## config.mk

```make
export PLATFORM = ihp-sg13g2
export DESIGN_NAME = rd_dma
export DESIGN_NICKNAME = d
export VERILOG_FILES = /design/src/rtl/rd_dma_regs_pkg.sv /design/src/rtl/rd_dma_fifo.sv /design/src/rtl/rd_dma.sv
export SDC_FILE = /design/constraint.sdc
export NUM_CORES = 1
export LEC_CHECK = 0
export BUFFER_PORTS_ARGS = -buffer_cell sg13g2_buf_2
export CAP_MARGIN = 20
export CORE_UTILIZATION = 37
export CTS_CLUSTER_DIAMETER = 150
export DETAILED_ROUTE_END_ITERATION = 10
export PLACE_DENSITY = 0.65
export RECOVER_POWER = 100
export SYNTH_ARGS = -nofsm -noshare
export SYNTH_HDL_FRONTEND = slang
export SYNTH_SLANG_ARGS = --single-unit
```

## constraint.sdc

```tcl
create_clock -name clk_i -period 6.5 [get_ports clk_i]
set_input_delay 1.3 -clock clk_i [delete_from_list [all_inputs] [get_ports clk_i]]
set_output_delay 1.3 -clock clk_i [all_outputs]
set_load 0.02 [all_outputs]
```

## src/rtl/rd_dma_regs_pkg.sv

```systemverilog
// rd_dma CSR word addresses and control-state encoding.
package rd_dma_regs_pkg;
  localparam int unsigned REG_BASE_ADDR = 0;
  localparam int unsigned REG_SIZE      = 1;
  localparam int unsigned REG_IRQ_EN    = 2;
  localparam int unsigned REG_RUN       = 3;
  localparam int unsigned REG_STATUS    = 4;

  typedef enum logic [1:0] {
    ST_IDLE,
    ST_RUN,
    ST_DRAIN
  } state_t;
endpackage

```

## src/rtl/rd_dma_fifo.sv

```systemverilog
// Show-ahead read-data buffer for rd_dma.
// Head word is visible on rdata whenever empty is low.
module rd_dma_fifo #(
  parameter int WIDTH = 64,
  parameter int DEPTH = 16
) (
  input  logic                     clk,
  input  logic                     rst,
  input  logic                     wr,
  input  logic [WIDTH-1:0]         wdata,
  input  logic                     rd,
  output logic [WIDTH-1:0]         rdata,
  output logic                     empty,
  output logic [$clog2(DEPTH):0]   used
);
  localparam int AW = $clog2(DEPTH);

  logic [WIDTH-1:0] mem [DEPTH];
  logic [AW-1:0]    wp;
  logic [AW-1:0]    rp;
  logic             do_wr;
  logic             do_rd;

  assign empty = used == '0;
  assign do_wr = wr && (used != (AW+1)'(DEPTH));
  assign do_rd = rd && !empty;
  assign rdata = mem[rp];

  always_ff @(posedge clk or posedge rst) begin
    if (rst) begin
      wp   <= '0;
      rp   <= '0;
      used <= '0;
    end else begin
      if (do_wr) wp <= wp + AW'(1);
      if (do_rd) rp <= rp + AW'(1);
      unique case ({do_wr, do_rd})
        2'b10:   used <= used + (AW+1)'(1);
        2'b01:   used <= used - (AW+1)'(1);
        default: ;
      endcase
    end
  end

  always_ff @(posedge clk) begin
    if (do_wr) mem[wp] <= wdata;
  end
endmodule

```

## src/rtl/rd_dma.sv

```systemverilog
// Avalon-MM read DMA: reads a programmed region and emits it
// as one big-endian Avalon-ST packet, with a done interrupt.
module rd_dma
  import rd_dma_regs_pkg::*;
#(
  parameter int AMM_DMA_DATA_W = 64,
  parameter int AMM_DMA_ADDR_W = 32,
  parameter int AMM_CSR_DATA_W = 32,
  parameter int AMM_CSR_ADDR_W = 4,
  parameter int FIFO_DEPTH     = 16,
  localparam int EMPTY_W       = $clog2(AMM_DMA_DATA_W / 8)
) (
  input  logic                      clk_i,
  input  logic                      srst_i,
  input  logic [AMM_CSR_ADDR_W-1:0] amm_slave_csr_address_i,
  input  logic                      amm_slave_csr_read_i,
  input  logic                      amm_slave_csr_write_i,
  input  logic [AMM_CSR_DATA_W-1:0] amm_slave_csr_writedata_i,
  output logic [AMM_CSR_DATA_W-1:0] amm_slave_csr_readdata_o,
  output logic [AMM_DMA_ADDR_W-1:0] amm_dma_address_o,
  output logic                      amm_dma_read_o,
  input  logic                      amm_dma_waitreques_i,
  input  logic [AMM_DMA_DATA_W-1:0] amm_dma_readdata_i,
  input  logic                      amm_dma_readdata_valid_i,
  output logic                      ast_source_valid_o,
  input  logic                      ast_source_ready_i,
  output logic [AMM_DMA_DATA_W-1:0] ast_source_data_o,
  output logic [EMPTY_W-1:0]        ast_source_empty_o,
  output logic                      ast_source_startofpacket_o,
  output logic                      ast_source_endofpacket_o,
  output logic                      irq_o
);
  localparam int BYTES = AMM_DMA_DATA_W / 8;
  localparam int CW    = $clog2(FIFO_DEPTH) + 1;
  localparam int DW    = AMM_CSR_DATA_W;

  state_t state;
  state_t state_nx;

  logic [DW-1:0]             base_q;
  logic [DW-1:0]             size_q;
  logic [DW-1:0]             left_q;
  logic [DW-1:0]             beats_q;
  logic [DW-1:0]             beat_q;
  logic [AMM_DMA_ADDR_W-1:0] addr_q;
  logic [EMPTY_W-1:0]        tail_empty_q;
  logic                      irq_en_q;
  logic                      done_q;
  logic [CW-1:0]             pend_q;
  logic [CW-1:0]             used;
  logic [AMM_DMA_DATA_W-1:0] swapped;
  logic [AMM_DMA_DATA_W-1:0] head;
  logic [DW:0]               words_wide;
  logic [DW-1:0]             words;

  logic sel_base, sel_size, sel_ien, sel_run, sel_stat;
  logic busy, start, rd_acc, push, pop, last, fifo_empty, credit;

  assign sel_base = amm_slave_csr_address_i == AMM_CSR_ADDR_W'(REG_BASE_ADDR);
  assign sel_size = amm_slave_csr_address_i == AMM_CSR_ADDR_W'(REG_SIZE);
  assign sel_ien  = amm_slave_csr_address_i == AMM_CSR_ADDR_W'(REG_IRQ_EN);
  assign sel_run  = amm_slave_csr_address_i == AMM_CSR_ADDR_W'(REG_RUN);
  assign sel_stat = amm_slave_csr_address_i == AMM_CSR_ADDR_W'(REG_STATUS);

  assign busy  = state != ST_IDLE;
  assign start = amm_slave_csr_write_i && sel_run
              && amm_slave_csr_writedata_i[0] && !busy;

  assign words_wide = {1'b0, size_q} + (DW+1)'(BYTES - 1);
  assign words      = DW'(words_wide >> EMPTY_W);

  // In-flight plus buffered words never exceed the buffer, so
  // every returned word has a slot and the FIFO cannot overflow.
  assign credit = ({1'b0, pend_q} + {1'b0, used})
                < (CW+1)'(FIFO_DEPTH);

  assign amm_dma_read_o    = (state == ST_RUN) && credit;
  assign amm_dma_address_o = addr_q;
  assign rd_acc = amm_dma_read_o && !amm_dma_waitreques_i;

  // Responses with nothing outstanding belong to an aborted run.
  assign push = amm_dma_readdata_valid_i && (pend_q != '0);

  for (genvar i = 0; i < BYTES; i++) begin : g_swap
    assign swapped[AMM_DMA_DATA_W-8*(i+1) +: 8] =
      amm_dma_readdata_i[8*i +: 8];
  end

  rd_dma_fifo #(
    .WIDTH (AMM_DMA_DATA_W),
    .DEPTH (FIFO_DEPTH)
  ) u_fifo (
    .clk   (clk_i),
    .rst   (srst_i),
    .wr    (push),
    .wdata (swapped),
    .rd    (pop),
    .rdata (head),
    .empty (fifo_empty),
    .used  (used)
  );

  assign last = beat_q == beats_q - DW'(1);
  assign pop  = ast_source_valid_o && ast_source_ready_i;

  assign ast_source_valid_o = !fifo_empty;
  assign ast_source_data_o  = ast_source_valid_o ? head : '0;
  assign ast_source_startofpacket_o =
    ast_source_valid_o && (beat_q == '0);
  assign ast_source_endofpacket_o = ast_source_valid_o && last;
  assign ast_source_empty_o =
    (ast_source_valid_o && last) ? tail_empty_q : '0;

  assign irq_o = done_q && irq_en_q;

  always_comb begin
    state_nx = state;
    unique case (state)
      ST_IDLE:  if (start && size_q != '0) state_nx = ST_RUN;
      ST_RUN:   if (rd_acc && left_q == DW'(1)) state_nx = ST_DRAIN;
      ST_DRAIN: if (pop && last) state_nx = ST_IDLE;
      default:  state_nx = ST_IDLE;
    endcase
  end

  always_ff @(posedge clk_i or posedge srst_i) begin
    if (srst_i) state <= ST_IDLE;
    else        state <= state_nx;
  end

  always_ff @(posedge clk_i or posedge srst_i) begin
    if (srst_i) begin
      base_q   <= '0;
      size_q   <= '0;
      irq_en_q <= 1'b0;
      done_q   <= 1'b0;
    end else begin
      if (amm_slave_csr_write_i) begin
        if (sel_base) base_q   <= amm_slave_csr_writedata_i;
        if (sel_size) size_q   <= amm_slave_csr_writedata_i;
        if (sel_ien)  irq_en_q <= amm_slave_csr_writedata_i[0];
      end
      if ((start && size_q == '0) || (pop && last))
        done_q <= 1'b1;
      else if (amm_slave_csr_write_i && sel_stat
               && amm_slave_csr_writedata_i[1])
        done_q <= 1'b0;
    end
  end

  always_ff @(posedge clk_i or posedge srst_i) begin
    if (srst_i) begin
      addr_q       <= '0;
      left_q       <= '0;
      beats_q      <= '0;
      beat_q       <= '0;
      tail_empty_q <= '0;
      pend_q       <= '0;
    end else begin
      if (start) begin
        addr_q <= AMM_DMA_ADDR_W'(base_q)
                & ~AMM_DMA_ADDR_W'(BYTES - 1);
        left_q       <= words;
        beats_q      <= words;
        beat_q       <= '0;
        tail_empty_q <= EMPTY_W'(0) - size_q[EMPTY_W-1:0];
      end else begin
        if (rd_acc) begin
          addr_q <= addr_q + AMM_DMA_ADDR_W'(BYTES);
          left_q <= left_q - DW'(1);
        end
        if (pop) beat_q <= beat_q + DW'(1);
      end
      unique case ({rd_acc, push})
        2'b10:   pend_q <= pend_q + CW'(1);
        2'b01:   pend_q <= pend_q - CW'(1);
        default: ;
      endcase
    end
  end

  always_ff @(posedge clk_i or posedge srst_i) begin
    if (srst_i) begin
      amm_slave_csr_readdata_o <= '0;
    end else if (amm_slave_csr_read_i) begin
      amm_slave_csr_readdata_o <= '0;
      unique case (1'b1)
        sel_base: amm_slave_csr_readdata_o    <= base_q;
        sel_size: amm_slave_csr_readdata_o    <= size_q;
        sel_ien:  amm_slave_csr_readdata_o[0] <= irq_en_q;
        sel_run:  amm_slave_csr_readdata_o[0] <= busy;
        sel_stat: amm_slave_csr_readdata_o[1:0] <= {done_q, busy};
        default:  ;
      endcase
    end
  end
endmodule

```

* After elaboration in Yosys (flattened, before gate mapping)
Memories as Yosys holds them, arrays and structs flattened.
Cells that the tools add are included.
** Operators by class
- Add/subtract/negate cells :: 13
- Order comparisons :: 1
- Eq/ne operators :: 16
- Mux-type cells :: 21
- Reduce and logical (&&, ||, !) cells :: 40
** Operators by type and width (count)
- two-way mux 32 bit :: 6
- logical NOT 32 bit :: 2
- two-way mux 64 bit :: 1
- one-hot mux 30 bit (2 select lines) :: 1
- adder 32 x 3 -> 33 bit, second input constant :: 1
- adder 32 x 1 -> 32 bit, second input constant :: 1
- adder 32 x 4 -> 32 bit, second input constant :: 1
- equality test 32 x 1 -> 1 bit, second input constant :: 1
- equality test 32 bit :: 1
- nonzero test 32 bit :: 1
- subtractor 32 x 1 -> 32 bit, second input constant :: 1
- subtractor 30 x 1 -> 31 bit, second input constant :: 1
- one-hot mux 5 bit (2 select lines) :: 2
- logical AND 1 bit :: 18
- nonzero test 2 bit :: 6
- adder 5 x 1 -> 5 bit, second input constant :: 2
- subtractor 5 x 1 -> 5 bit, second input constant :: 2
- adder 4 x 1 -> 4 bit, second input constant :: 2
- equality test 4 x 2 -> 1 bit, second input constant :: 2
- adder 5 x 5 -> 6 bit :: 1
- equality test 2 x 1 -> 1 bit, second input constant :: 3
- equality test 2 bit, second input constant :: 3
- less-than comparator 6 x 5 -> 1 bit, second input constant :: 1
- two-way mux 2 bit :: 3
- other kinds (20) :: 28
** Word-level totals
- Bits in registers :: 247
- Memory bits (writable) :: 1024
- Bits of input ports :: 107
- Output and inout port bits :: 136
- Logic and storage cells :: 107
- Memories :: 1
** Memories
- u_fifo.mem :: depth 16, bits a word 64, read ports 1, clocked after Yosys merged registers in 0, write ports 1, line rd_dma_fifo.sv:18 : logic [WIDTH-1:0] mem [DEPTH];

* Depth between registers and ports, before layout
Gate-level depths: netlist (run 1).
- Depth in word-level cells :: 7
- Gate-level depth with buffers :: 14
- Depth with buffers taken out :: 8

* Cells and area by module
Synthesis (run 1) repeated with hierarchy kept, for this count alone.
** Second synthesis, totals
- Cells, all modules :: 4763
- Area, all modules :: 111747.8 um^2
** Modules (own cells, without submodules)
- rd_dma_fifo :: instances 1, cells an instance 3349, area each 88385.7 um^2, sequential area each 50801.4 um^2
- rd_dma :: instances 1, cells an instance 1414, area each 23362.1 um^2, sequential area each 11316.4 um^2

* Worst setup path after synthesis (run 1)
OpenSTA, ideal clock, no wires.
- Path kind :: register to output
- Start point :: register beats_q[4]
- End point :: output ast_source_empty_o[0]
- Arrival time :: 1.585 ns
- Required time :: 5.200 ns
- Slack :: 3.615 ns
- Cell stages (with the launch flop) :: 12
- Path buffers :: 4
- Cells stage by stage :: dfrbpq_1 buf_16 nor4_2 and4_1 buf_8 nand4_1 buf_4 nor4_2 or4_1 nand4_1 buf_4 nor3_2
** Between the ends
- Longest elaborated chain between the ends :: 4
** RTL lines
- from (decl) :: line rd_dma.sv:43 : logic [DW-1:0] beats_q;
- from (signal assigned) :: line rd_dma.sv:164 : beats_q <= words;
- subtractor 30 x 1 -> 31 bit :: line rd_dma.sv:103 : assign last = beat_q == beats_q - DW'(1);
- equality test 32 bit :: line rd_dma.sv:103
- logical AND 1 bit :: line rd_dma.sv:112 : (ast_source_valid_o && last) ? tail_empty_q : '0;
- two-way mux 3 bit :: line rd_dma.sv:112
- to (decl) :: line rd_dma.sv:28 : output logic [EMPTY_W-1:0] ast_source_empty_o,
Every way passes these cells.

* Worst setup path in the final report (run 1)
- Start point :: register u_fifo.rp[0]
- End point :: output ast_source_data_o[21]
** Between the ends
- Longest elaborated chain between the ends :: 2
** RTL lines
- from (decl) :: line rd_dma_fifo.sv:20 : logic [AW-1:0] rp;
- from (signal assigned) :: line rd_dma_fifo.sv:36 : if (do_rd) rp <= rp + AW'(1);
- memory read (16 x 64 bit)
- two-way mux 64 bit :: line rd_dma.sv:107 : assign ast_source_data_o = ast_source_valid_o ? head : '0;
- to (decl) :: line rd_dma.sv:27 : output logic [AMM_DMA_DATA_W-1:0] ast_source_data_o,
Every way passes these cells.

==> results summary, run 1 <==
The die outline height is 580 um. The final routed wire length divided by cell count came out at 36.4 um. The setup clock skew after layout came out at 0.0258 ns. The cell internal power dissipation is 24600 uW. The final count of negative-setup-slack endpoints is 0. The maximum net fanout on the critical path came out at 8.

The number of gates given a new drive strength after cts is 0. The placeable core area is 0.294 sq mm. The final net count came out at 5843.

The cell with the most instances after synthesis is dfrbpq_1. The cell chosen for the clock root is buf_16. Dividing the final minimum period by the clock period gives 68.3%. Counting the buffers created by CTS gives 208.

The total vias in the final route is 35700. The post-route DRC violation count is 0. Counting flops and latches in the post-synthesis netlist gives 1268. The run finished, with violations left. The transition time of the tightest slew-check pin came out at 0.735 ns. The hold violation count in the final report came out at 0. Global routing consumed, on the Metal4 layer, 0.0232% of the routing resources. The area share of the largest cell type after synthesis is 56.6%. The global routing usage on Metal3 is 13.4%. The total standard cell area after synthesis came out at 0.110 sq mm.

Summed over all nets, the switching power comes to 7040 uW. The clock period minus final worst setup slack is 4.44 ns. For this design the ratio of total power to cell area is 249 mW/mm^2. The startpoint class of the critical path is a register. The largest total area in the synthesized netlist belongs to dfrbpq_1. The leakage power is 11.4 uW. The checks that failed: fanout limit.

The final max-slew violation count is 0. The number of routed nets with antenna violations is 0. Ranked by instance count, the synthesized netlist is headed by dfrbpq_1, mux2_1, buf_1, mux4_1, nor2_1. The fraction of power consumed by combinational cells came out at 25.8%. Overall power consumption after layout is estimated at 31700 uW. The setup path with the least slack is of type register to output port.

The first-pass GRT wire length is 310 mm. The share of the core filled with cells is 43.2%. The pre-CTS setup slack is 2.44 ns. The antenna diode count came out at 0. The total negative slack is 0 ns. The number of optimization iterations in the first detailed-route pass is 5. The post-synthesis cell type count came out at 40. The minimum hold slack is 0.291 ns. The clock edge transition at the registers on the reported setup and hold paths came out at 0.02 ns. The post-cts hold buffer count is 0. The count of inserted tapcells is 0. Relative to the synthesized area, the layout overhead comes to 15.9%.

The signal arrival time at the worst endpoint is 3.14 ns. The type of element capturing the critical path is an output port. The count of routing violations after the opening detailed-route iteration came out at 1474. At the worst endpoint, the required time is 5.20 ns. The worst-case vdd ir drop came out at 3.55 mV. The starting utilization of the core area is 37.3%.

The die footprint is 0.336 sq mm. The number of sinks driven by the clock tree came out at 1268. The post-detailed-placement half-perimeter wirelength came out at 157 mm. The via count of the first global-routing pass came out at 39100.

Dividing the detail-routed via count by the number of cells gives 6.21. Setup repair after global routing left no endpoint under its margin. The dominant synthesized flop cell is dfrbpq_1. The part of the total power dissipated in the clock network is 22.4%.

The number of antenna violations at the first check in global routing is 1. Summed over all layers, the global routing overflow is 0. In this run the core area contains 143 standard-cell rows. The tightest min-delay check is of the register to register type. The top-level port count is 243. Ranked by total cell area, the synthesized netlist is headed by dfrbpq_1, mux2_1, mux4_1, buf_1, buf_4. The count of input and output buffers came out at 239. In the global route stage, Metal2 resource usage came out at 18.6%. The portion of the post-synthesis area used by sequential elements is 56.6%. For this run, the number of Yosys warnings is 1. The latest clock arrival within the worst-skew pair is 0.44 ns. The overall global routing resource usage came out at 7.89%.

The worst-case setup margin in the final layout is 2.06 ns. The count of mapped cells out of synthesis came out at 4314. The peak clock frequency supported by timing came out at 225 MHz.

Entering global routing, the biggest net connects 17 pins. The relative max-transition margin came out at 70.7%. The number of post-CTS setup repair buffers came out at 0. The number of H-tree levels is 5.

The total wirelength of the detailed-routed design came out at 209 mm. In this run the deepest clock path goes through 4 buffers. The number of max-fanout violations in the final report came out at 1.

Max-cap violations in this run came to 0. The average cell area after synthesis came out at 25.4 sq um. The last weighted congestion value of the routability-driven placer came out at 0.462. The fraction of final layout cells sized beyond drive strength 1 came out at 5.79%. The layer flagged by global routing as most heavily used is Metal2. The switching portion of total power came out at 22.2%.

The chip width is 580 um. The sequential group share of total power came out at 51.8%. The clock tree from TritonCTS is built.
==> metrics by stage <==
step | instances | cell area (sq um)
global placement | 5526 | 118000
global route | 5738 | 127000
finish | 5738 | 127000
detailed placement | 5526 | 118000
floorplan | 5339 | 117000
CTS | 5738 | 128000
==> per-layer routing <==
metal	wire [um]	part of all wire, %	vias to the layer above
Metal5	14	0.0067	-
Metal4	1770	0.85	2
Metal3	96000	46	311
Metal2	111000	53	16700
Metal1	-	-	18700
==> layout make-up <==
class,instances,area [sq um]
clock buffer,209,9480
sequential,1268,62100
inverter,71,388
multi-input combinational,2414,42100
tie,1027,7450
timing repair buffer,746,5620
fill,16500,167000
clock inverter,3,18.1
==> flip-flops by register name (all words and copies together) (netlist names) <==
signal / cells
amm_dma_address_o: 29
u_fifo.rp: 4
done_q: 1
state: 2
size_q: 32
amm_slave_csr_readdata_o: 32
u_fifo.used: 5
left_q: 32
beats_q: 30
pend_q: 5
beat_q: 32
irq_en_q: 1
u_fifo.mem: 1024
u_fifo.wp: 4
base_q: 32
tail_empty_q: 3
==> power by group through the flow <==
stage | clock [uW] | combinational [uW] | sequential [uW]
floorplan | 0 | 6610 | 15900
global placement | 0 | 8370 | 16500
detailed placement | 0 | 8430 | 16500
CTS | 7150 | 8500 | 16500
global route | 7440 | 8890 | 16700
finish | 7090 | 8190 | 16400
==> worst max-delay path: stages, from the launching register on <==
cell and delay (ns):
dfrbpq_1 0.33, buf_1 0.29, buf_1 0.37, buf_1 0.44, buf_1 0.45, mux4_1 0.38, mux4_1 0.25, and2_1 0.09
buf_1 0.11
==> cells by family (layout without fill, tap and decap cells) <==
logic type,Yosys count,count (layout),synth area share [%]
other,2,1027,0.0132
buffers and inverters,630,1029,4.94
AO/OA/AOI/OAI,238,238,2.10
flip-flops,1268,1268,56.6
AND/OR/NAND/NOR,631,631,5.39
XOR/XNOR,127,127,1.68
multiplexers,1418,1418,29.3
==> layout by cell type, fill, tap and decap left out <==
cell / n
or4_1: 14
mux4_1: 320
nand2b_1: 18
o21ai_1: 57
buf_1: 635
and4_1: 15
tiehi: 1024
nand3b_1: 5
nor4_2: 6
tielo: 3
xor2_1: 60
a22oi_1: 42
nor3_2: 1
dfrbpq_1: 1268
nor2_1: 148
buf_16: 209
a21o_1: 11
nand3_1: 63
and3_1: 6
buf_2: 111
or4_2: 2
inv_2: 2
nand2_1: 86
a221oi_1: 6
nand4_1: 54
nor4_1: 43
nor2b_1: 14
a21oi_1: 122
xnor2_1: 67
or2_1: 8
nor3_1: 52
inv_1: 72
mux2_1: 1098
or3_1: 10
and4_2: 1
and2_1: 85
==> path summary, 6_finish.rpt <==
| check | start | to | slack (ns) | cells past startpoint |
|---|---|---|---|---|
| setup / recovery | u_fifo.rp[0] | ast_source_data_o[21] | 2.06 | 8 |
| hold / removal | amm_slave_csr_readdata_o[12] | amm_slave_csr_readdata_o[12] | 0.29 | 2 |
| setup reg to reg | pend_q[0] | u_fifo.mem[13][23] | 3.45 | 10 |
| hold reg to reg | amm_slave_csr_readdata_o[12] | amm_slave_csr_readdata_o[12] | 0.29 | 2 |
| max in group asynchronous | srst_i | beats_q[16] | 3.89 | 8 |
| min in group asynchronous | srst_i | size_q[4] | 1.34 | 3 |
No activity file was read; power rests on OpenSTA's default activity.
==> run 2, diff against run 1 <==
- PLACE_DENSITY: 0.65 -> 0.67
- clock period: 6.5 -> 3.65 ns (I/O delays scaled with it)
==> results summary, run 2 (synthesized netlist as in run 1, its figures left out) <==
The flow ran to the end, but the final reports show violations. The checks that failed: fanout limit. STA classifies the critical path startpoint as a register. Hold is met by 0.293 ns. The final routed wire length divided by cell count came out at 35.8 um. The number of antenna violations at the first check in global routing came out at 2.

The type of element capturing the critical path is an output port. Once the clock tree was built, the resizer swapped 0 gates to a different size. The hold violation count in the final report is 0. Derived from the worst setup path, the maximum achievable clock frequency is 299 MHz. The floorplan has 143 rows. Across the run, the number of max-cap violations was 0. The maximum cell stage delay along the critical path came out at 0.41 ns. The via count of the first global-routing pass came out at 39300.

The most numerous cell type found on the critical path is buf_1. The starting utilization of the core area is 37.3%. The placeable core area came out at 0.294 sq mm. The chip width is 580 um. The largest net degree at the start of global routing came out at 17. The category of cells accounting for the largest share of critical-path delay is buffers and inverters.

Clock tree synthesis found a total of 1268 sinks. The final max-slew violation count is 0. The worst setup path is of the register to output port kind. The total power density per cell area is 442 mW/mm^2. Setup violations remaining at the end of the flow were counted as 0. The post-detailed-placement half-perimeter wirelength came out at 156 mm. Dividing the detail-routed via count by the number of cells gives 6.23. The final net count is 5901. Traced cell by cell, the critical path runs through buf_8, buf_1, buf_1, buf_1, mux4_1, mux4_1, and2_1, buf_2. At the pin with the least slew margin, the transition time is 0.879 ns. After detailed routing, the number of remaining DRC violations is 0. The total overflow reported by the global router came out at 0. Setup repair after global routing left no endpoint under its margin. u_fifo.mem holds more flip-flops than any other register. Summed over all cells, the static leakage comes to 11.3 uW.

The path class of the tightest hold or removal check is register to register. In the layout the commonest cells are dfrbpq_1, mux2_1, tiehi, buf_1, mux4_1. The relative max-transition margin is 64.9%. The clock period minus final worst setup slack is 3.35 ns. The final total power is 56400 uW. The growth of design area from synthesis to finish is 16.4%.

On the critical path, the stage with the largest delay is an instance of buf_1. The placed instance count is 5584. The post-cts hold buffer count came out at 0. The fill cell instance count of the final layout came out at 16600. The clock edge transition at the registers on the reported setup and hold paths came out at 0.02 ns. The first global-routing pass estimated 310 mm of wire. The total vias in the final route is 36100. For the worst-skew pair, the clock arrives at the later sink with an insertion delay of 0.44 ns. The number of non-filler instances in the completed layout came out at 5797. The die is 580 um tall. The tree is rooted in a buf_16. The number of H-tree levels came out at 5.

The number of routed nets with antenna violations came out at 0. The top-level port count came out at 243. The final layout contains routed wiring with a total length of 207 mm. The last weighted congestion value of the routability-driven placer came out at 0.466. Along the worst path, the maximum fanout reaches 8. At the worst endpoint, the required time is 2.92 ns.

The number of max-fanout violations in the final report came to 1. The die footprint came out at 0.336 sq mm. The most frequent standard cell in the layout excluding fill and tap cells is dfrbpq_1. The setup clock skew after layout is 0.0236 ns.

The number of flip-flops in the largest register came out at 1024. The signal arrival time at the worst endpoint came out at 2.62 ns. For this floorplan the total number of well-tap instances is 0.

TritonCTS built the clock tree. The number of optimization iterations in the first detailed-route pass is 5. The total buffers and inverters traversed by the critical path is 5. Buffers placed on the I/O ports in this run total 239. The count of routing violations after the opening detailed-route iteration came out at 1588. The overall global routing resource usage came out at 7.83%. The number of post-CTS setup repair buffers is 0. The fraction of final layout cells sized beyond drive strength 1 came out at 6.19%.

The buffer depth of the longest clock path is 4. The total negative slack is 0 ns. The worst-case vdd ir drop came out at 24.8 mV. The number of buffers created by CTS came out at 208. The ratio of final minimum period to clock period came out at 91.7%.
==> run 2: changes by cell type in the layout (fill, tap and decap cells not counted) <==
| cell | before | now |
|---|---|---|
| buf_8 | 0 | 2 |
| nor2_1 | 148 | 147 |
| antennanp | 0 | 1 |
| nor4_2 | 6 | 7 |
| nor3_1 | 52 | 49 |
| buf_2 | 111 | 131 |
| nor4_1 | 43 | 42 |
| nor3_2 | 1 | 4 |
| nor2_2 | 0 | 1 |
| buf_1 | 635 | 671 |
==> run 2: through the flow <==
step	instance area (sq um)	utilization [%]	worst slack, ns
detailed placement	119000	40.3	0.767
CTS	128000	43.5	0.208
floorplan	117000	-	0.624
global placement	119000	40.3	0.675
finish	128000	43.4	0.302
global route	128000	43.4	0.00361
==> run 2: metal layers <==
| layer | wire [um] | track usage [%] | vias up |
|---|---|---|---|
| Metal2 | 110000 | 18.5 | 16900 |
| Metal4 | 2500 | 0.0476 | 2 |
| Metal5 | 3 | 0 | - |
| Metal3 | 94900 | 13.2 | 382 |
| Metal1 | - | - | 18800 |
==> run 2: path summary, 6_finish.rpt <==
kind                                              startpoint                      endpoint  slack (ns)  cells after the start
worst min register to register  amm_slave_csr_readdata_o[19]  amm_slave_csr_readdata_o[19]        0.29                      2
worst max register to register                     pend_q[0]             u_fifo.mem[13][1]        0.93                      9
min in group asynchronous                             srst_i   amm_slave_csr_readdata_o[2]        0.81                      3
worst min-delay path            amm_slave_csr_readdata_o[19]  amm_slave_csr_readdata_o[19]        0.29                      2
max in group asynchronous                             srst_i                    beat_q[22]        1.88                      6
worst max-delay path                            u_fifo.rp[0]         ast_source_data_o[16]        0.30                      8
==> run 2: cell type report <==
cell class	count	area, sq um	share of cell area (%)
flip-flops and latches	1268	62100	48.6
multi-input cells	2414	42100	33.0
clock buffers	209	9480	7.42
tie cells	1027	7450	5.84
repair buffers	804	6110	4.78
inverters	71	388	0.304
clock inverters	3	18.1	0.0142
diodes	1	5.44	0.00426
==> run 2: power breakdown <==
group          internal [uW]  switching (uW)
clock                   8330            4270
sequential             26900            2300
combinational           8720            5900
total                  44000           12500
==> run 2: worst reg2reg max path, stage by stage, from the launching register on <==
cell	delay [ns]
dfrbpq_1	0.26
or3_1	0.15
o21ai_1	0.15
a21oi_1	0.38
nand2_1	0.20
nor2_1	0.18
nand3_1	0.46
buf_1	0.32
buf_1	0.32
mux2_1	0.20
==> run 3, diff against run 2 <==
- SYNTH_HIERARCHICAL: not set -> 1
==> results summary, run 3 <==
The run finished, with violations left. The checks that failed: fanout limit. Summing over every cut layer, the via total after detailed routing is 39200.

In the layout the commonest cells are dfrbpq_1, mux2_1, tiehi, buf_1, o21ai_1. The number of buffers and inverters on the critical path is 5. The library cell used most frequently in the layout, excluding fill and tap cells, is dfrbpq_1. The signal on the critical path passes through buf_1, buf_4, buf_1, buf_1, o21ai_1, a221oi_1, a22oi_1, nand2_1, nor2b_1, buf_1.

The largest net degree at the start of global routing came out at 17. The total power density per cell area is 441 mW/mm^2. Of the total power, the clock network draws 22.3%.

For this run, the total global-route usage over all layers was measured as 8.23%. The count of routing violations after the opening detailed-route iteration came out at 1789. The peak clock frequency supported by timing is 299 MHz. The commonest cells after synthesis are dfrbpq_1, mux2_1, buf_1, o21ai_1, mux4_1. The area share of the largest cell type after synthesis is 55.6%. The antenna diode count came out at 0. The count of mapped cells out of synthesis came out at 4763. At the pin with the least slew margin, the transition time is 1.06 ns. The last weighted congestion value of the routability-driven placer is 0.481.

The number of buffers created by CTS is 209. The number of max-fanout violations in the final report is 1. 243 I/O pins were placed. The number of placement rows is 145. The final max-slew violation count is 0.

dfrbpq_1 takes more of the synthesized area than any other cell. The worst-case setup margin in the final layout came out at 0.307 ns. The switching portion of total power is 23.7%. The cell internal power dissipation came out at 43500 uW. At the placement stage, the worst setup path has a slack of 0.618 ns. The number of routed nets with antenna violations is 0. Per report_power, the sequential group accounts for 51.4% of the total. Detailed routing placed a total of 3.34 mm of wire on Metal4.

Wire segments on Metal3 add up to 102 mm in the final route. The chip width came out at 585 um. The hold violation count in the final report came out at 0.

The clock edge transition at the registers on the reported setup and hold paths is 0.02 ns. In the routed layout, each cell is associated on average with a via count of 6.15. The total standard cell area after synthesis is 0.112 sq mm. The via count of the first global-routing pass came out at 42300. The final routed wire length divided by cell count is 34.9 um. The setup clock skew after layout is 0.0247 ns. TritonCTS built the clock tree. The minimum hold slack is 0.284 ns. In this run the deepest clock path goes through 4 buffers.

The routed length on Metal2 is 117 mm. The dominant synthesized flop cell is dfrbpq_1. By instance count, the leading cell after synthesis is dfrbpq_1. The largest register by flop count is u_fifo/mem. The clock period minus final worst setup slack came out at 3.34 ns. CTS placed an instance of buf_16 at the clock tree root. The worst-case vdd ir drop came out at 7.87 mV. The first global-routing pass estimated 331 mm of wire.

The leakage power came out at 11.6 uW. In this run the worst path has a maximum fanout of 8. The total wirelength of the detailed-routed design is 223 mm. The worst setup path is launched from a register. The count of state elements after synthesis is 1268. Global routing finished with a remaining overflow of 0.

The type of element capturing the critical path is an output port. The post-synthesis cell type count is 41. The analysis attributes to net switching a power of 13500 uW. The count of yosys warnings during synthesis came out at 4. The worst hold path belongs to the class register to register. The wire-length estimate of the detail-placed layout is 165 mm. During placement, the flow inserted port buffers numbering 239. The starting utilization of the core area is 37.1%.

The post-route DRC violation count came out at 0. By area the synthesized netlist is led by dfrbpq_1, mux2_1, mux4_1, o21ai_1, buf_1. The number of maximum-capacitance violations came out at 0.

The number of sinks driven by the clock tree is 1268. The die is 585 um tall. The final net count came out at 6475. The number of antenna violations at the first check in global routing is 0. The critical path is of the register to output port type. The fraction of final layout cells sized beyond drive strength 1 is 5.78%.

The endpoint required time on the critical path came out at 2.92 ns. The first TritonRoute pass finished after 5 iterations. The number of flip-flops in the largest register came out at 1024. The signal arrival time at the worst endpoint is 2.61 ns. Compared with the post-synthesis result, the final layout area differs by 15.7%. The cell that appears most often on the critical path is buf_1. The latest clock arrival within the worst-skew pair is 0.43 ns. The die footprint is 0.342 sq mm. The maximum cell stage delay along the critical path is 0.34 ns. Headroom to the max-slew limit came out at 57.6%. During tapcell insertion the tool placed 0 well taps. The slowest cell on the critical path is dfrbpq_1.

The category of cells accounting for the largest share of critical-path delay is buffers and inverters. The average cell area after synthesis came out at 23.5 sq um. The share of the core filled with cells is 43.0%. Combinational logic is responsible for 26.3% of the overall power. The number of H-tree levels came out at 5. The portion of the post-synthesis area used by sequential elements is 55.6%. The placeable core area is 0.301 sq mm. The worst path uses 91.6% of the clock period. The final count of negative-setup-slack endpoints is 0. Setup repair after global routing left no endpoint under its margin.

In the final timing run, aggregate negative setup slack is 0 ns.
-- run 3: repair_timing --
action | CTS | global route
gates resized for setup | 0 | 0
endpoints found under the setup margin | 0 | 4
setup buffers | 0 | 5
hold buffers | 0 | 0
-- run 3: final cells by class --
type | count | area (sq um)
clock buffers | 211 | 9550
multi-input cells | 2903 | 43100
tie cells | 1027 | 7450
fillers | 17200 | 172000
clock inverters | 3 | 18.1
inverters | 81 | 443
flip-flops and latches | 1268 | 62100
repair buffers | 878 | 6680
-- run 3: per-stage QoR --
stage | std cells | area [sq um] | total power [uW]
detailed placement | 6152 | 120000 | 44800
floorplan | 5788 | 119000 | 40300
global placement | 6152 | 120000 | 44400
CTS | 6366 | 130000 | 57600
finish | 6371 | 129000 | 57000
global route | 6371 | 129000 | 59500
-- run 3: path summary, 6_finish.rpt --
check / start / end / slack, ns / cells after the start
worst max-delay path: u_fifo/rp[0] / ast_source_data_o[7] / 0.31 / 10
worst max register to register: pend_q[0] / u_fifo/mem[15][34] / 0.39 / 11
min in group asynchronous: srst_i / amm_slave_csr_readdata_o[14] / 0.66 / 2
max in group asynchronous: srst_i / beats_q[9] / 1.82 / 6
worst min-delay path: tail_empty_q[1] / tail_empty_q[1] / 0.28 / 2
worst min register to register: tail_empty_q[1] / tail_empty_q[1] / 0.28 / 2
-- run 3: tightest hold or removal path: stages (launching register included) --
cell      delay, ns
dfrbpq_1       0.17
nand2_1        0.04
o21ai_1        0.04
-- run 3: cells by family after synthesis --
kind of cell | share of synthesized area (%)
mux | 24.7
flops | 55.6
simple gates | 7.37
buf+inv | 5.76
compound gates | 4.87
xor+xnor | 1.71
other cells | 0.0130
-- run 3: power by group through the flow --
stage               combinational (uW)  clock, uW  sequential [uW]
detailed placement               15300          0            29500
finish                           15000      12700            29300
CTS                              15500      12800            29300
global placement                 15200          0            29300
global route                     16400      13300            29800
floorplan                        11800          0            28500
-- run 3: layer usage --
layer	global-route usage (%)	share of wire [%]	vias up
Metal5	0	0	-
Metal2	19.4	52	18300
Metal1	-	-	20400
Metal3	13.8	46	464
Metal4	0.106	1.5	0
